### src/rtl/alu_req_arbiter.sv
// alu_req_arbiter: shares one combinational ALU between two requesters over valid/ready channels.
// Define ALU_ARB_RR_EN for round-robin arbitration; otherwise requester 0 has fixed priority.
module alu_req_arbiter #(
    parameter int W = 4,
    parameter int SEL_W = 3,
    parameter int EXEC_CYCLES = 1
) (
    input  logic             clk,
    input  logic             rst,
    input  logic             req0_valid,
    output logic             req0_ready,
    input  logic [W-1:0]     req0_A,
    input  logic [W-1:0]     req0_B,
    input  logic [SEL_W-1:0] req0_sel,
    input  logic             req1_valid,
    output logic             req1_ready,
    input  logic [W-1:0]     req1_A,
    input  logic [W-1:0]     req1_B,
    input  logic [SEL_W-1:0] req1_sel,
    output logic             rsp_valid,
    input  logic             rsp_ready,
    output logic             rsp_id,
    output logic [W-1:0]     rsp_Y,
    output logic             rsp_carry,
    output logic [W-1:0]     alu_A,
    output logic [W-1:0]     alu_B,
    output logic [SEL_W-1:0] alu_sel,
    input  logic [W-1:0]     alu_Y,
    input  logic             alu_carry,
    output logic             busy
);
    localparam int CW = $clog2(EXEC_CYCLES + 1);
    typedef enum logic [1:0] {IDLE, EXEC, RESP} state_t;
    state_t           state;
    logic [W-1:0]     op_a, op_b;
    logic [SEL_W-1:0] op_sel;
    logic [CW-1:0]    cnt;
    logic             grant, hs;
`ifdef ALU_ARB_RR_EN
    logic last;
    assign grant = (req0_valid && req1_valid) ? !last : !req0_valid;
    always_ff @(posedge clk) begin
        if (rst) last <= 1'b1;
        else if (hs) last <= grant;
    end
`else
    assign grant = !req0_valid;
`endif
    assign req0_ready = !rst && state == IDLE && !grant && req0_valid;
    assign req1_ready = !rst && state == IDLE && grant && req1_valid;
    assign hs = req0_ready || req1_ready;
    // op regs only change on a request handshake, so the ALU inputs hold outside EXEC
    assign alu_A = op_a;
    assign alu_B = op_b;
    assign alu_sel = op_sel;
    always_ff @(posedge clk) begin
        if (rst) begin
            state     <= IDLE;
            op_a      <= '0;
            op_b      <= '0;
            op_sel    <= '0;
            cnt       <= '0;
            rsp_id    <= 1'b0;
            rsp_Y     <= '0;
            rsp_carry <= 1'b0;
            rsp_valid <= 1'b0;
            busy      <= 1'b0;
        end else begin
            case (state)
                IDLE: if (hs) begin
                    op_a   <= grant ? req1_A : req0_A;
                    op_b   <= grant ? req1_B : req0_B;
                    op_sel <= grant ? req1_sel : req0_sel;
                    rsp_id <= grant;
                    cnt    <= CW'(EXEC_CYCLES - 1);
                    busy   <= 1'b1;
                    state  <= EXEC;
                end
                EXEC: if (cnt == '0) begin
                    rsp_Y     <= alu_Y;
                    rsp_carry <= alu_carry;
                    rsp_valid <= 1'b1;
                    state     <= RESP;
                end else begin
                    cnt <= cnt - 1'b1;
                end
                RESP: if (rsp_ready) begin
                    rsp_valid <= 1'b0;
                    busy      <= 1'b0;
                    state     <= IDLE;
                end
                default: state <= IDLE;
            endcase
        end
    end
endmodule

### config.mk
export PLATFORM = asap7
export DESIGN_NAME = alu_req_arbiter
export DESIGN_NICKNAME = d
export VERILOG_FILES = /design/src/rtl/alu_req_arbiter.sv
export SDC_FILE = /design/constraint.sdc
export NUM_CORES = 1
export LEC_CHECK = 0
export BUFFER_PORTS_ARGS = -buffer_cell BUFx2_ASAP7_75t_R
export CELL_PAD_IN_SITES_DETAIL_PLACEMENT = 1
export CELL_PAD_IN_SITES_GLOBAL_PLACEMENT = 1
export CORE_MARGIN = 1.2
export CORE_UTILIZATION = 38
export CORNER = TC
export DETAILED_ROUTE_END_ITERATION = 8
export PLACE_DENSITY_LB_ADDON = 0.1
export SETUP_SLACK_MARGIN = 50.0
export SLEW_MARGIN = 20
export SYNTH_ARGS = -nofsm -noshare
export SYNTH_HDL_FRONTEND = slang
export SYNTH_SLANG_ARGS = --single-unit
### constraint.sdc
# times in ps, capacitances in fF
create_clock -name clk -period 330 [get_ports clk]
set_clock_uncertainty 5 [all_clocks]
set_input_delay 16.5 -clock clk [delete_from_list [all_inputs] [get_ports clk]]
set_output_delay 16.5 -clock clk [all_outputs]
set_load 10 [all_outputs]
# ---- Yosys cells after proc, flatten, opt, wreduce, memory -nomap -nowiden
# Cells that the tools add are included.
dict set report op_classes {
  n_eq_ne 5
  n_reduce_logical 18
  n_mux 15
  n_bitwise 1
  add_sub_neg 1
}
# cell count
set op_table {}
lappend op_table {{$reduce_and 3->1} 3}
lappend op_table {{$mux 4} 2}
lappend op_table {{$mux 2} 3}
lappend op_table {{$ne 2x2->1 const B} 3}
lappend op_table {{$pmux 1 s2} 3}
lappend op_table {{$pmux 2 s3} 1}
lappend op_table {{$reduce_and 2->1} 3}
lappend op_table {{$reduce_bool 2->1} 3}
lappend op_table {{$logic_and 1x1->1} 5}
lappend op_table {{$mux 1} 5}
lappend op_table {{$mux 3} 1}
lappend op_table {{$eq 2x1->1 const B} 1}
lappend op_table {{$eq 2x2->1 const B} 1}
lappend op_table {{$logic_not 1->1} 2}
lappend op_table {{$logic_not 2->1} 1}
lappend op_table {{$logic_or 1x1->1} 1}
lappend op_table {{$not 1->1} 1}
lappend op_table {{$sub 1x1->1 const B} 1}
dict set report word_totals {
  register_bits 22
  wordCells 50
  inputBits 32
}

# ---- Depth between registers and ports, before layout
# Gate-level depths: netlist (run 1).
dict set report depth {
  word_depth 7
  mapped_depth 4
  depth_no_buf 3
}

# ---- Worst setup path before layout (run 1)
# Ideal clock, no wire load.
dict set report synth_timing {
  kind {register to register}
  start {reg state[0]}
  end {reg rsp_id}
  required_time_ps 307.2
  arrival_time_ps 173.8
  stages_incl_launch_ff 4
  setup_ps 17.8
  setup_slack_ps 133.4
  cell_sequence {DFFHQNx1 > BUFx6f > AND5x2 > OR2x6}
}
dict set report synth_between {
  elab_chain_len 6
  elab_cells_between_ends 8
  classes_between {reduce/logical (8)}
}
# element line_no
set synth_rtl {}
lappend synth_rtl {{start: declaration} 34} ;# state_t state;
lappend synth_rtl {{start signal: assignment} 58} ;# state <= IDLE;
lappend synth_rtl {{start signal: assignment} 77} ;# state <= EXEC;
lappend synth_rtl {{start signal: assignment} 83} ;# state <= RESP;
lappend synth_rtl {{$logic_not 2->1} 50} ;# assign req1_ready = !rst && state == IDLE && grant && req1_valid;
lappend synth_rtl {{$logic_and 1x1->1 (3 in a row)} 50}
lappend synth_rtl {{via req1_ready} 16} ;# output logic req1_ready,
lappend synth_rtl {{$logic_or 1x1->1} 51} ;# assign hs = req0_ready || req1_ready;
lappend synth_rtl {{$reduce_and 2->1 (no line)} -}
lappend synth_rtl {{end signal: assignment} 74} ;# rsp_id <= grant;
lappend synth_rtl {{end: declaration} 22} ;# output logic rsp_id,
# The timed path passes the listed nets, and every way through them passes these cells.
# A chain may end at the register's enable or synchronous reset.

# ---- Worst setup path in the final report (run 1)
dict set report layout_timing {
  start {reg state[0]}
  end {out req1_ready}
}
dict set report layout_between {
  elab_chain_len 4
}
# element line_no
set layout_rtl {}
lappend layout_rtl {{$logic_not 2->1} 50}
lappend layout_rtl {{$logic_and 1x1->1 (3 in a row)} 50}
lappend layout_rtl {{end: declaration} 16}
# Every way passes these cells.

==> impl_metrics.ini, run 1 <==
[status]
status = complete, no violations

[routing]
wl_um = 377
drtIter0Drc = 20
via_per_inst = 5.652
dr.pass1.iters = 2
drc = 0
ant_nets = 0
vias = 1300
routedWlPerCell_um = 1.639

[sta]
setup_viol = 0
slew_headroom = 0.6926
finalSetupTns_ps = 0
slew_violations = 0
worstMarginPinSlew_ps = 98.37
fin_crit_sh = 0.7868
hold_violations = 0
rsz0062_at_grt = false
period_needed_ps = 259.6
max_freq_mhz = 3851

[clock_network]
tritoncts.num_buffers = 3
path_clk_slew_ps = 37
cts_tree = built
insertion_delay_ps = 47
htreeDepth = 1
postCtsSetupBuffers = 0
clock-sinks = 21
clk_path_buf_depth = 2
cts-root-buf = BUFx2

[floorplanning]
die_w_um = 8.774
initial_utilization = 0.3935
ios = 53
die_area_sq_um = 76.98
die_y_um = 8.774
core_sq_um = 39.23
fp-row-count = 23

[finish]
areaGrowthSynthToFinish_pct = 36.64
antennaDiodeCount = 0
num-nets-final = 217
drive_gt1_frac = 0.6304

[power]
ir_worst_vdd_mv = 2.660
powerDensity_nw_per_um2 = 9912
intPower_uw = 135.6
seqPwrFrac = 0.428
p_switching_uw = 73.46
clkPwrFrac = 0.218
p_leak_uw = 0.01884
pwr-share-comb = 0.354
power.total_uw = 209.1
swShare = 0.3513

[logic_synthesis]
syn_inst = 122
syn-cell-area_sq_um = 15.44
yosysSeqAreaShare = 0.3966
async_reset_ff_frac = 0
yosys_most_used_dff = DFFHQNx1
yosysWarnings = 1
ys_types = 22
syn_avg_cell_area_sq_um = 0.1266
synth-seq-cells = 21
synthesis.nets = 154

[grt]
grt_pass1_vias = 1333
grt_pass1_wl_um = 605
grt.total_usage = 0.06091
overflow = 0
grt_max_degree = 21

[flow_run]
max-cap-violations = 0

[worst_setup_path]
cp-start-kind = register
critPathArrivalTime_ps = 238
crit_fanout = 11
endpoint_kind = output port
required_ps = 309
path_class = reg2out

[placement]
place.gp.congestion = 0.4910
io_buffers = 52
hpwl_um = 289.3

[hold_path]
hold_path.class = in2reg
-- synth_stat cells (all sizes together) (2+ instances only) --
cell | number | share of area
INV | 24 | 0.070
DFFHQN | 21 | 0.40
BUF | 8 | 0.059
AND2 | 12 | 0.068
OR3 | 6 | 0.034
OA211 | 17 | 0.13
NOR2 | 2 | 0.015
AO21 | 24 | 0.15
-- per-layer routing --
metal | wire, um | vias to the layer above | GRT usage
M4 | 24 | 29 | 0.02452
M2 | 152 | 672 | 0.1296
M3 | 172 | 67 | 0.1154
M6 | 0 | 0 | 0
M1 | - | 532 | -
M5 | 28 | 0 | 0.02890
M7 | 0 | - | 0
-- metrics by stage --
| stage | instance area (sq um) | util | hold slack [ps] | setup slack [ps] | std cells |
|---|---|---|---|---|---|
| 4_1_cts | 21.02 | 0.5359 | 0.1276 | 70.89 | 229 |
| 5_1_grt | 21.10 | 0.5377 | 4.909 | 63.24 | 230 |
| 6_report | 21.10 | 0.5377 | 4.739 | 70.36 | 230 |
| 3_3_place_gp | 19.65 | 0.5009 | 40.07 | 84.54 | 212 |
| 2_1_floorplan | 15.44 | - | 9.606 | 133.4 | 122 |
| 3_5_place_dp | 19.65 | 0.5009 | 40.19 | 79.65 | 212 |
-- layout make-up --
type,instances,area [sq um]
Clock buffer,4,0.4228
Fill cell,319,18.14
Inverter,24,1.079
Multi-Input combinational cell,69,7.319
Sequential cell,21,6.124
Tap cell,46,1.341
Timing Repair Buffer,66,4.811
-- registers in the layout, indices dropped and copies added (netlist names) --
register and flops:
busy 1, rsp_id 1, state 2, alu_B 4, rsp_valid 1, rsp_Y 4, alu_sel 3, alu_A 4
rsp_carry 1
-- power by group through the flow --
stage | registers [uW] | logic, uW | clock network, uW
after floorplan | 91.8 | 58.1 | 0
after global placement | 92.9 | 70.8 | 0
after detailed placement | 93.0 | 71.5 | 0
after CTS | 89.6 | 74.4 | 45.8
after global routing | 90.0 | 77.3 | 48.0
final | 89.6 | 74.0 | 45.6
-- path summary, 6_finish.rpt --
| path | from | to | slack [ps] | cells past startpoint |
|---|---|---|---|---|
| setup / recovery | state[0] | req1_ready | 70 | 2 |
| hold / removal | rsp_ready | state[1] | 5 | 4 |
| setup reg to reg | state[0] | alu_sel[0] | 75 | 3 |
| hold reg to reg | rsp_Y[0] | rsp_Y[0] | 70 | 2 |
-- worst max-delay path, cell delays in order (launching register included) --
cell	delay, ps
DFFHQNx1	98
AND5x2	50
BUFx2	40
-- cells in the final DEF, fill, tap and decap left out, types with 6 or more instances in the layout --
master    netlist  layout
AO21x1         13      13
AND2x2         12      12
AO21x2         11      11
OR3x1           6       6
OA211x2        17      17
INVx1          23      23
DFFHQNx1       21      21
BUFx2           1      69
-- kinds of logic (layout without fill, tap and decap cells) --
kind of cell	Yosys count	after routing	synth area share
buffers and inverters	32	94	0.1294
AND/OR/NAND/NOR	26	26	0.1794
AO/OA/AOI/OAI	43	43	0.2946
flip-flops	21	21	0.3966
-- timing repair --
item                       4_1_cts  5_1_grt
resized for setup                0        0
setup endpoints to repair        0        0
hold buffers                    13        1
hold endpoints to repair        11        1
Note: power is estimated with default switching activity, not from simulation.
==> run 2: changes to the inputs <==
--- a/config.mk
+++ b/config.mk
@@ -5,11 +5,12 @@
 export SDC_FILE = /design/constraint.sdc
 export NUM_CORES = 1
 export LEC_CHECK = 0
+export ABC_AREA = 1
 export BUFFER_PORTS_ARGS = -buffer_cell BUFx2_ASAP7_75t_R
 export CELL_PAD_IN_SITES_DETAIL_PLACEMENT = 1
 export CELL_PAD_IN_SITES_GLOBAL_PLACEMENT = 1
 export CORE_MARGIN = 1.2
-export CORE_UTILIZATION = 38
+export CORE_UTILIZATION = 36
 export CORNER = TC
 export DETAILED_ROUTE_END_ITERATION = 8
 export PLACE_DENSITY_LB_ADDON = 0.1
==> constraint.sdc (replaced) <==
# times in ps, capacitances in fF
create_clock -name clk -period 250 [get_ports clk]
set_clock_uncertainty 5 [all_clocks]
set_input_delay 12.5 -clock clk [delete_from_list [all_inputs] [get_ports clk]]
set_output_delay 12.5 -clock clk [all_outputs]
set_load 10 [all_outputs]
==> run 2 against run 1 <==
Compared with the run above: combinational power rose by 65%; worst hold slack gained 1.3 ps; register-to-register slack lost 53 ps; non-clock buffer count rose by 16; global-route usage down 0.23 points; clock power rose by 34%; flip-flop and latch count unchanged; routed wire length rose by 5.0%; synthesized cell count up 14%; die area increased by 9.2%.
==> impl_metrics.ini, run 2 <==
[worst_setup_path]
slowest_stage = DFFHQNx1
endpoint_kind = output port
path_cells = NAND2x2 > OR4x1 > INVx1 > BUFx6f
cpPeakStageDelay_ps = 68
critPathArrivalTime_ps = 216
path_class = reg2out
cp-start-kind = register
cp_top_family = flip-flops
cp-startpoint = state[0]
crit_fanout = 3
reg2reg_from = state[0]
required_ps = 233
path_buf_inv = 2

[routing]
wl_m2_um = 150
vias = 1369
dr.pass1.iters = 2
wl_m4_um = 31
drc = 0
routedWlPerCell_um = 1.489
drtIter0Drc = 20
ant_nets = 0
wl_um = 396
via_per_inst = 5.147
dr_wl_m3_um = 184

[clock_network]
clk_path_buf_depth = 2
path_clk_slew_ps = 39
insertion_delay_ps = 48
cts_tree = built
clock-sinks = 21
htreeDepth = 1
cts-root-buf = BUFx2
tritoncts.num_buffers = 3

[floorplanning]
fp-row-count = 24
core_sq_um = 43.39
die_w_um = 9.170
die_y_um = 9.170
ios = 53
initial_utilization = 0.3804
die_area_sq_um = 84.09

[logic_synthesis]
synthTopCellsByArea = DFFHQNx1 37%, OAI21x1 9.2%, AO21x1 9.0%
syn-cell-area_sq_um = 16.51
netlist.area_leader.share = 0.3710
synthesis.nets = 171
async_reset_ff_frac = 0
yosysMostFrequentCell = INVx1
synth_top_area_cell = DFFHQNx1
syn_avg_cell_area_sq_um = 0.1187
synth-seq-cells = 21
yosysWarnings = 1
synth_commonest_cells = 25 x INVx1, 21 x DFFHQNx1, 17 x AO21x1, 17 x NOR2x1, 13 x OAI21x1
yosysSeqAreaShare = 0.3710
syn_inst = 139
ys_types = 18
yosys_most_used_dff = DFFHQNx1

[finish]
mostFrequentLayoutCells = 74 x BUFx2, 24 x INVx1, 20 x DFFHQNx1
seq_area_sq_um = 6.138
final_common_cell = BUFx2
fill_cells = 378
drive_gt1_frac = 0.5138
num-nets-final = 251
areaGrowthSynthToFinish_pct = 45.31
antennaDiodeCount = 0
multi_input_area_sq_um = 8.471

[hold_path]
min_from = req0_valid
hold_path.class = in2reg

[sta]
rsz0062_at_grt = true
slew_headroom = 0.6179
finalSetupTns_ps = 0
max_freq_mhz = 4290
hold_violations = 0
period_needed_ps = 233.1
slew_violations = 0
worstMarginPinSlew_ps = 122.3
fin_crit_sh = 0.9324
setup_viol = 0

[power]
p_leak_uw = 0.02072
ir_worst_vdd_mv = 2.200
powerDensity_nw_per_um2 = 12470
power.total_uw = 299.0

[status]
status = complete, no violations

[grt]
grt_pass1_wl_um = 638
m3_usage = 0.1185
grt_pass1_vias = 1480
overflow = 0
grtUsagem4 = 0.02379
grt.total_usage = 0.05862
grt-busiest-layer = M3
grt_max_degree = 19
grtUsagem2 = 0.1081

[placement]
place.gp.congestion = 0.5235
io_buffers = 52
hpwl_um = 303.4

[flow_run]
max-cap-violations = 0
-- run 2: kinds of logic after synthesis --
logic type	share of synthesized area
buffers and inverters	0.1157
flip-flops	0.3710
AO/OA/AOI/OAI	0.2049
AND/OR/NAND/NOR	0.3083
-- run 2: layout make-up --
class                   instances  share of cell area
well taps                      48             0.05836
repair buffers                 82              0.2657
flip-flops and latches         21              0.2559
multi-input cells              85              0.3532
clock buffers                   4             0.01763
inverters                      26             0.04924
-- run 2: tightest hold or removal path, stage by stage --
cell,delay [ps]
BUFx2,29
AND2x2,29
OAI21x1,9
-- run 2: metal layers --
| layer | share of wire | vias up |
|---|---|---|
| M1 | - | 589 |
| M2 | 0.38 | 677 |
| M3 | 0.46 | 74 |
| M4 | 0.078 | 29 |
| M5 | 0.071 | 0 |
| M6 | 0 | 0 |
| M7 | 0 | - |
-- run 2: path summary, 6_finish.rpt --
| kind | to | slack [ps] | cells past startpoint |
|---|---|---|---|
| max | req1_ready | 17 | 4 |
| min reg2reg | busy | 57 | 2 |
| min | rsp_id | 6 | 3 |
| max reg2reg | alu_B[0] | 23 | 7 |
-- run 2: report_power, final --
part / total [uW] / internal, uW / switching [uW]
Combinational: 122 / 45.7 / 76.2
Sequential: 116 / 113 / 3.32
Clock: 60.9 / 29.2 / 31.7
-- run 2: timing repair --
| item | in CTS | in global routing |
|---|---|---|
| endpoints found under the hold margin | 20 | 1 |
| pin swaps | 0 | 11 |
| cloned | 0 | 1 |
| endpoints found under the setup margin | 16 | 13 |
| hold buffers | 20 | 1 |
| setup buffers | 1 | 3 |
| resized for setup | 9 | 2 |
-- run 2: per-stage QoR --
step | instance area, sq um | util | hold slack, ps | std cells | setup slack (ps)
after floorplan | 16.52 | - | 27.34 | 139 | 45.41
after global placement | 21.32 | 0.4913 | 40.73 | 236 | 40.30
after detailed placement | 21.32 | 0.4913 | 41.38 | 236 | 36.71
after CTS | 23.50 | 0.5417 | 0.3711 | 261 | 16.61
after global routing | 23.98 | 0.5528 | 7.326 | 266 | 6.969
final | 23.98 | 0.5528 | 6.009 | 266 | 16.90
==> run 3: changes to the inputs <==
--- a/config.mk
+++ b/config.mk
@@ -10,7 +10,7 @@
 export CELL_PAD_IN_SITES_DETAIL_PLACEMENT = 1
 export CELL_PAD_IN_SITES_GLOBAL_PLACEMENT = 1
 export CORE_MARGIN = 1.2
-export CORE_UTILIZATION = 36
+export CORE_UTILIZATION = 39
 export CORNER = TC
 export DETAILED_ROUTE_END_ITERATION = 8
 export PLACE_DENSITY_LB_ADDON = 0.1
==> constraint.sdc (replaced) <==
# times in ps, capacitances in fF
create_clock -name clk -period 292 [get_ports clk]
set_clock_uncertainty 5 [all_clocks]
set_input_delay 58.4 -clock clk [delete_from_list [all_inputs] [get_ports clk]]
set_output_delay 58.4 -clock clk [all_outputs]
set_load 10 [all_outputs]
==> run 3 against run 2 <==
Compared with the run above: non-clock buffer count is 19 lower; die area decreased by 5.7%; power is 16% lower; first-iteration DRC count decreased by 40%; critical path depth is the same; worst hold slack gained 34 ps; critical endpoint unchanged.
==> impl_metrics.ini, run 3 (synthesis gave the netlist of run 2 again) <==
[hold_path]
hold_path_end = rsp_Y[1]
min_path_cells = 3
min_from = alu_Y[1]
hold_path.class = in2reg

[worst_setup_path]
slowest_stage = DFFHQNx2
path_cells = NAND2x2 > OR4x1 > INVx2 > BUFx6f
path_buf_inv = 2
r2r_cells = 7
crit_fanout = 3
reg2reg_from = state[1]
critPathArrivalTime_ps = 209
path_class = reg2out
r2r-end = alu_A[1]
endpoint_kind = output port
cpPeakStageDelay_ps = 69
cp-start-kind = register
reg2reg_setup_slack_ps = 46
cp_top_family = flip-flops
required_ps = 229

[routing]
drtIter0Drc = 12
dr_wl_m3_um = 185
ant_nets = 0
wl_m2_um = 127
routedWlPerCell_um = 1.518
drc = 0
wl_um = 372
wl_m4_um = 37
dr.pass1.iters = 2
vias = 1283
via_per_inst = 5.237

[finish]
post-route-util = 0.5627
fill_cells = 326
areaGrowthSynthToFinish_pct = 36.04
stdcell_area_sq_um = 22.45
mostFrequentLayoutCells = 53 x BUFx2, 24 x INVx1, 20 x DFFHQNx1
num-nets-final = 232
final_common_cell = BUFx2
drive_gt1_frac = 0.4673
antennaDiodeCount = 0

[power]
swShare = 0.3760
ir_worst_vdd_mv = 3.223
pwr-share-comb = 0.394
powerDensity_nw_per_um2 = 11190
p_leak_uw = 0.01926
clkPwrFrac = 0.210
intPower_uw = 156.8
power.total_uw = 251.3
seqPwrFrac = 0.396
p_switching_uw = 94.49

[sta]
period_needed_ps = 272.2
slew_headroom = 0.6233
hold_violations = 0
worstMarginPinSlew_ps = 120.5
rsz0062_at_grt = true
fin_crit_sh = 0.9321
finalSetupTns_ps = 0
setup_viol = 0
max_freq_mhz = 3674
slew_violations = 0

[placement]
hpwl_um = 302.9
place_area_sq_um = 21.26
place.gp.congestion = 0.5058
io_buffers = 52

[floorplanning]
core_sq_um = 39.91
die_w_um = 8.905
ios = 53
die_area_sq_um = 79.30
initial_utilization = 0.4136
die_y_um = 8.905
fp-row-count = 23

[grt]
grt_max_degree = 19
grt_pass1_wl_um = 603
grt.total_usage = 0.06040
grt_pass1_vias = 1388
overflow = 0

[clock_network]
cts-root-buf = BUFx2
tritoncts.num_buffers = 3
htreeDepth = 1
clock-sinks = 21
insertion_delay_ps = 47
cts_tree = built
clk_path_buf_depth = 2
hold_buffers = 0
path_clk_slew_ps = 40

[flow_run]
max-cap-violations = 0

[status]
status = complete, no violations
-- run 3: changes by cell type in the layout (fill, tap and decap cells not counted) --
| cell | change |
|---|---|
| BUFx3 | +4 |
| BUFx2 | -21 |
| BUFx6f | -2 |
-- run 3: tightest hold or removal path: cells and delay by family --
| family | cells | cell delay (ps) |
|---|---|---|
| and+or+nand+nor | 2 | 42 |
| buffers and inverters | 1 | 15 |
-- run 3: area by class of cell --
type                    count  area, sq um  share of cell area
inverters                  26        1.181             0.05260
well taps                  46        1.341             0.05974
flip-flops and latches     21        6.138              0.2734
repair buffers             63        4.899              0.2182
clock buffers               4       0.4228             0.01883
multi-input cells          85        8.471              0.3773
-- run 3: worst max path at each step --
stage               slack [ps]    endpoint     start  cells past startpoint
finish                      20  req1_ready  state[1]                      4
global route                13  req1_ready  state[1]                      4
CTS                         17  req1_ready  state[0]                      4
detailed placement          42  req1_ready  state[1]                      4
global placement            44  req1_ready  state[1]                      4
floorplan                   65  req1_ready  state[1]                      3
-- run 3: through the flow --
step	setup slack (ps)	hold slack, ps	std cells
2_1_floorplan	65.35	73.25	139
6_report	19.82	40.06	245
5_1_grt	12.87	38.38	245
3_3_place_gp	43.64	59.37	234
3_5_place_dp	41.78	60.99	234
4_1_cts	17.13	38.95	243
-- run 3: power groups by stage --
stage | clock (uW) | sequential, uW | combinational (uW)
6_report | 52.7 | 99.5 | 99.1
5_1_grt | 55.8 | 99.9 | 103
4_1_cts | 53.2 | 99.6 | 98.7
3_5_place_dp | 0 | 104 | 94.8
3_3_place_gp | 0 | 104 | 93.6
2_1_floorplan | 0 | 103 | 76.2
-- run 3: per-layer routing --
metal	share of wire	track usage	vias to the layer above
M7	0	0	-
M6	0	0	0
M5	0.059	0.02933	0
M4	0.099	0.02815	25
M3	0.50	0.1340	59
M2	0.34	0.1021	648
M1	-	-	551
-- run 3: what timing repair did --
item / 4_1_cts / 5_1_grt
resized for setup: 7 / 0
endpoints found under the hold margin: 0 / 0
setup buffers: 5 / 2
pin swaps: 3 / 3
endpoints found under the setup margin: 2 / 2
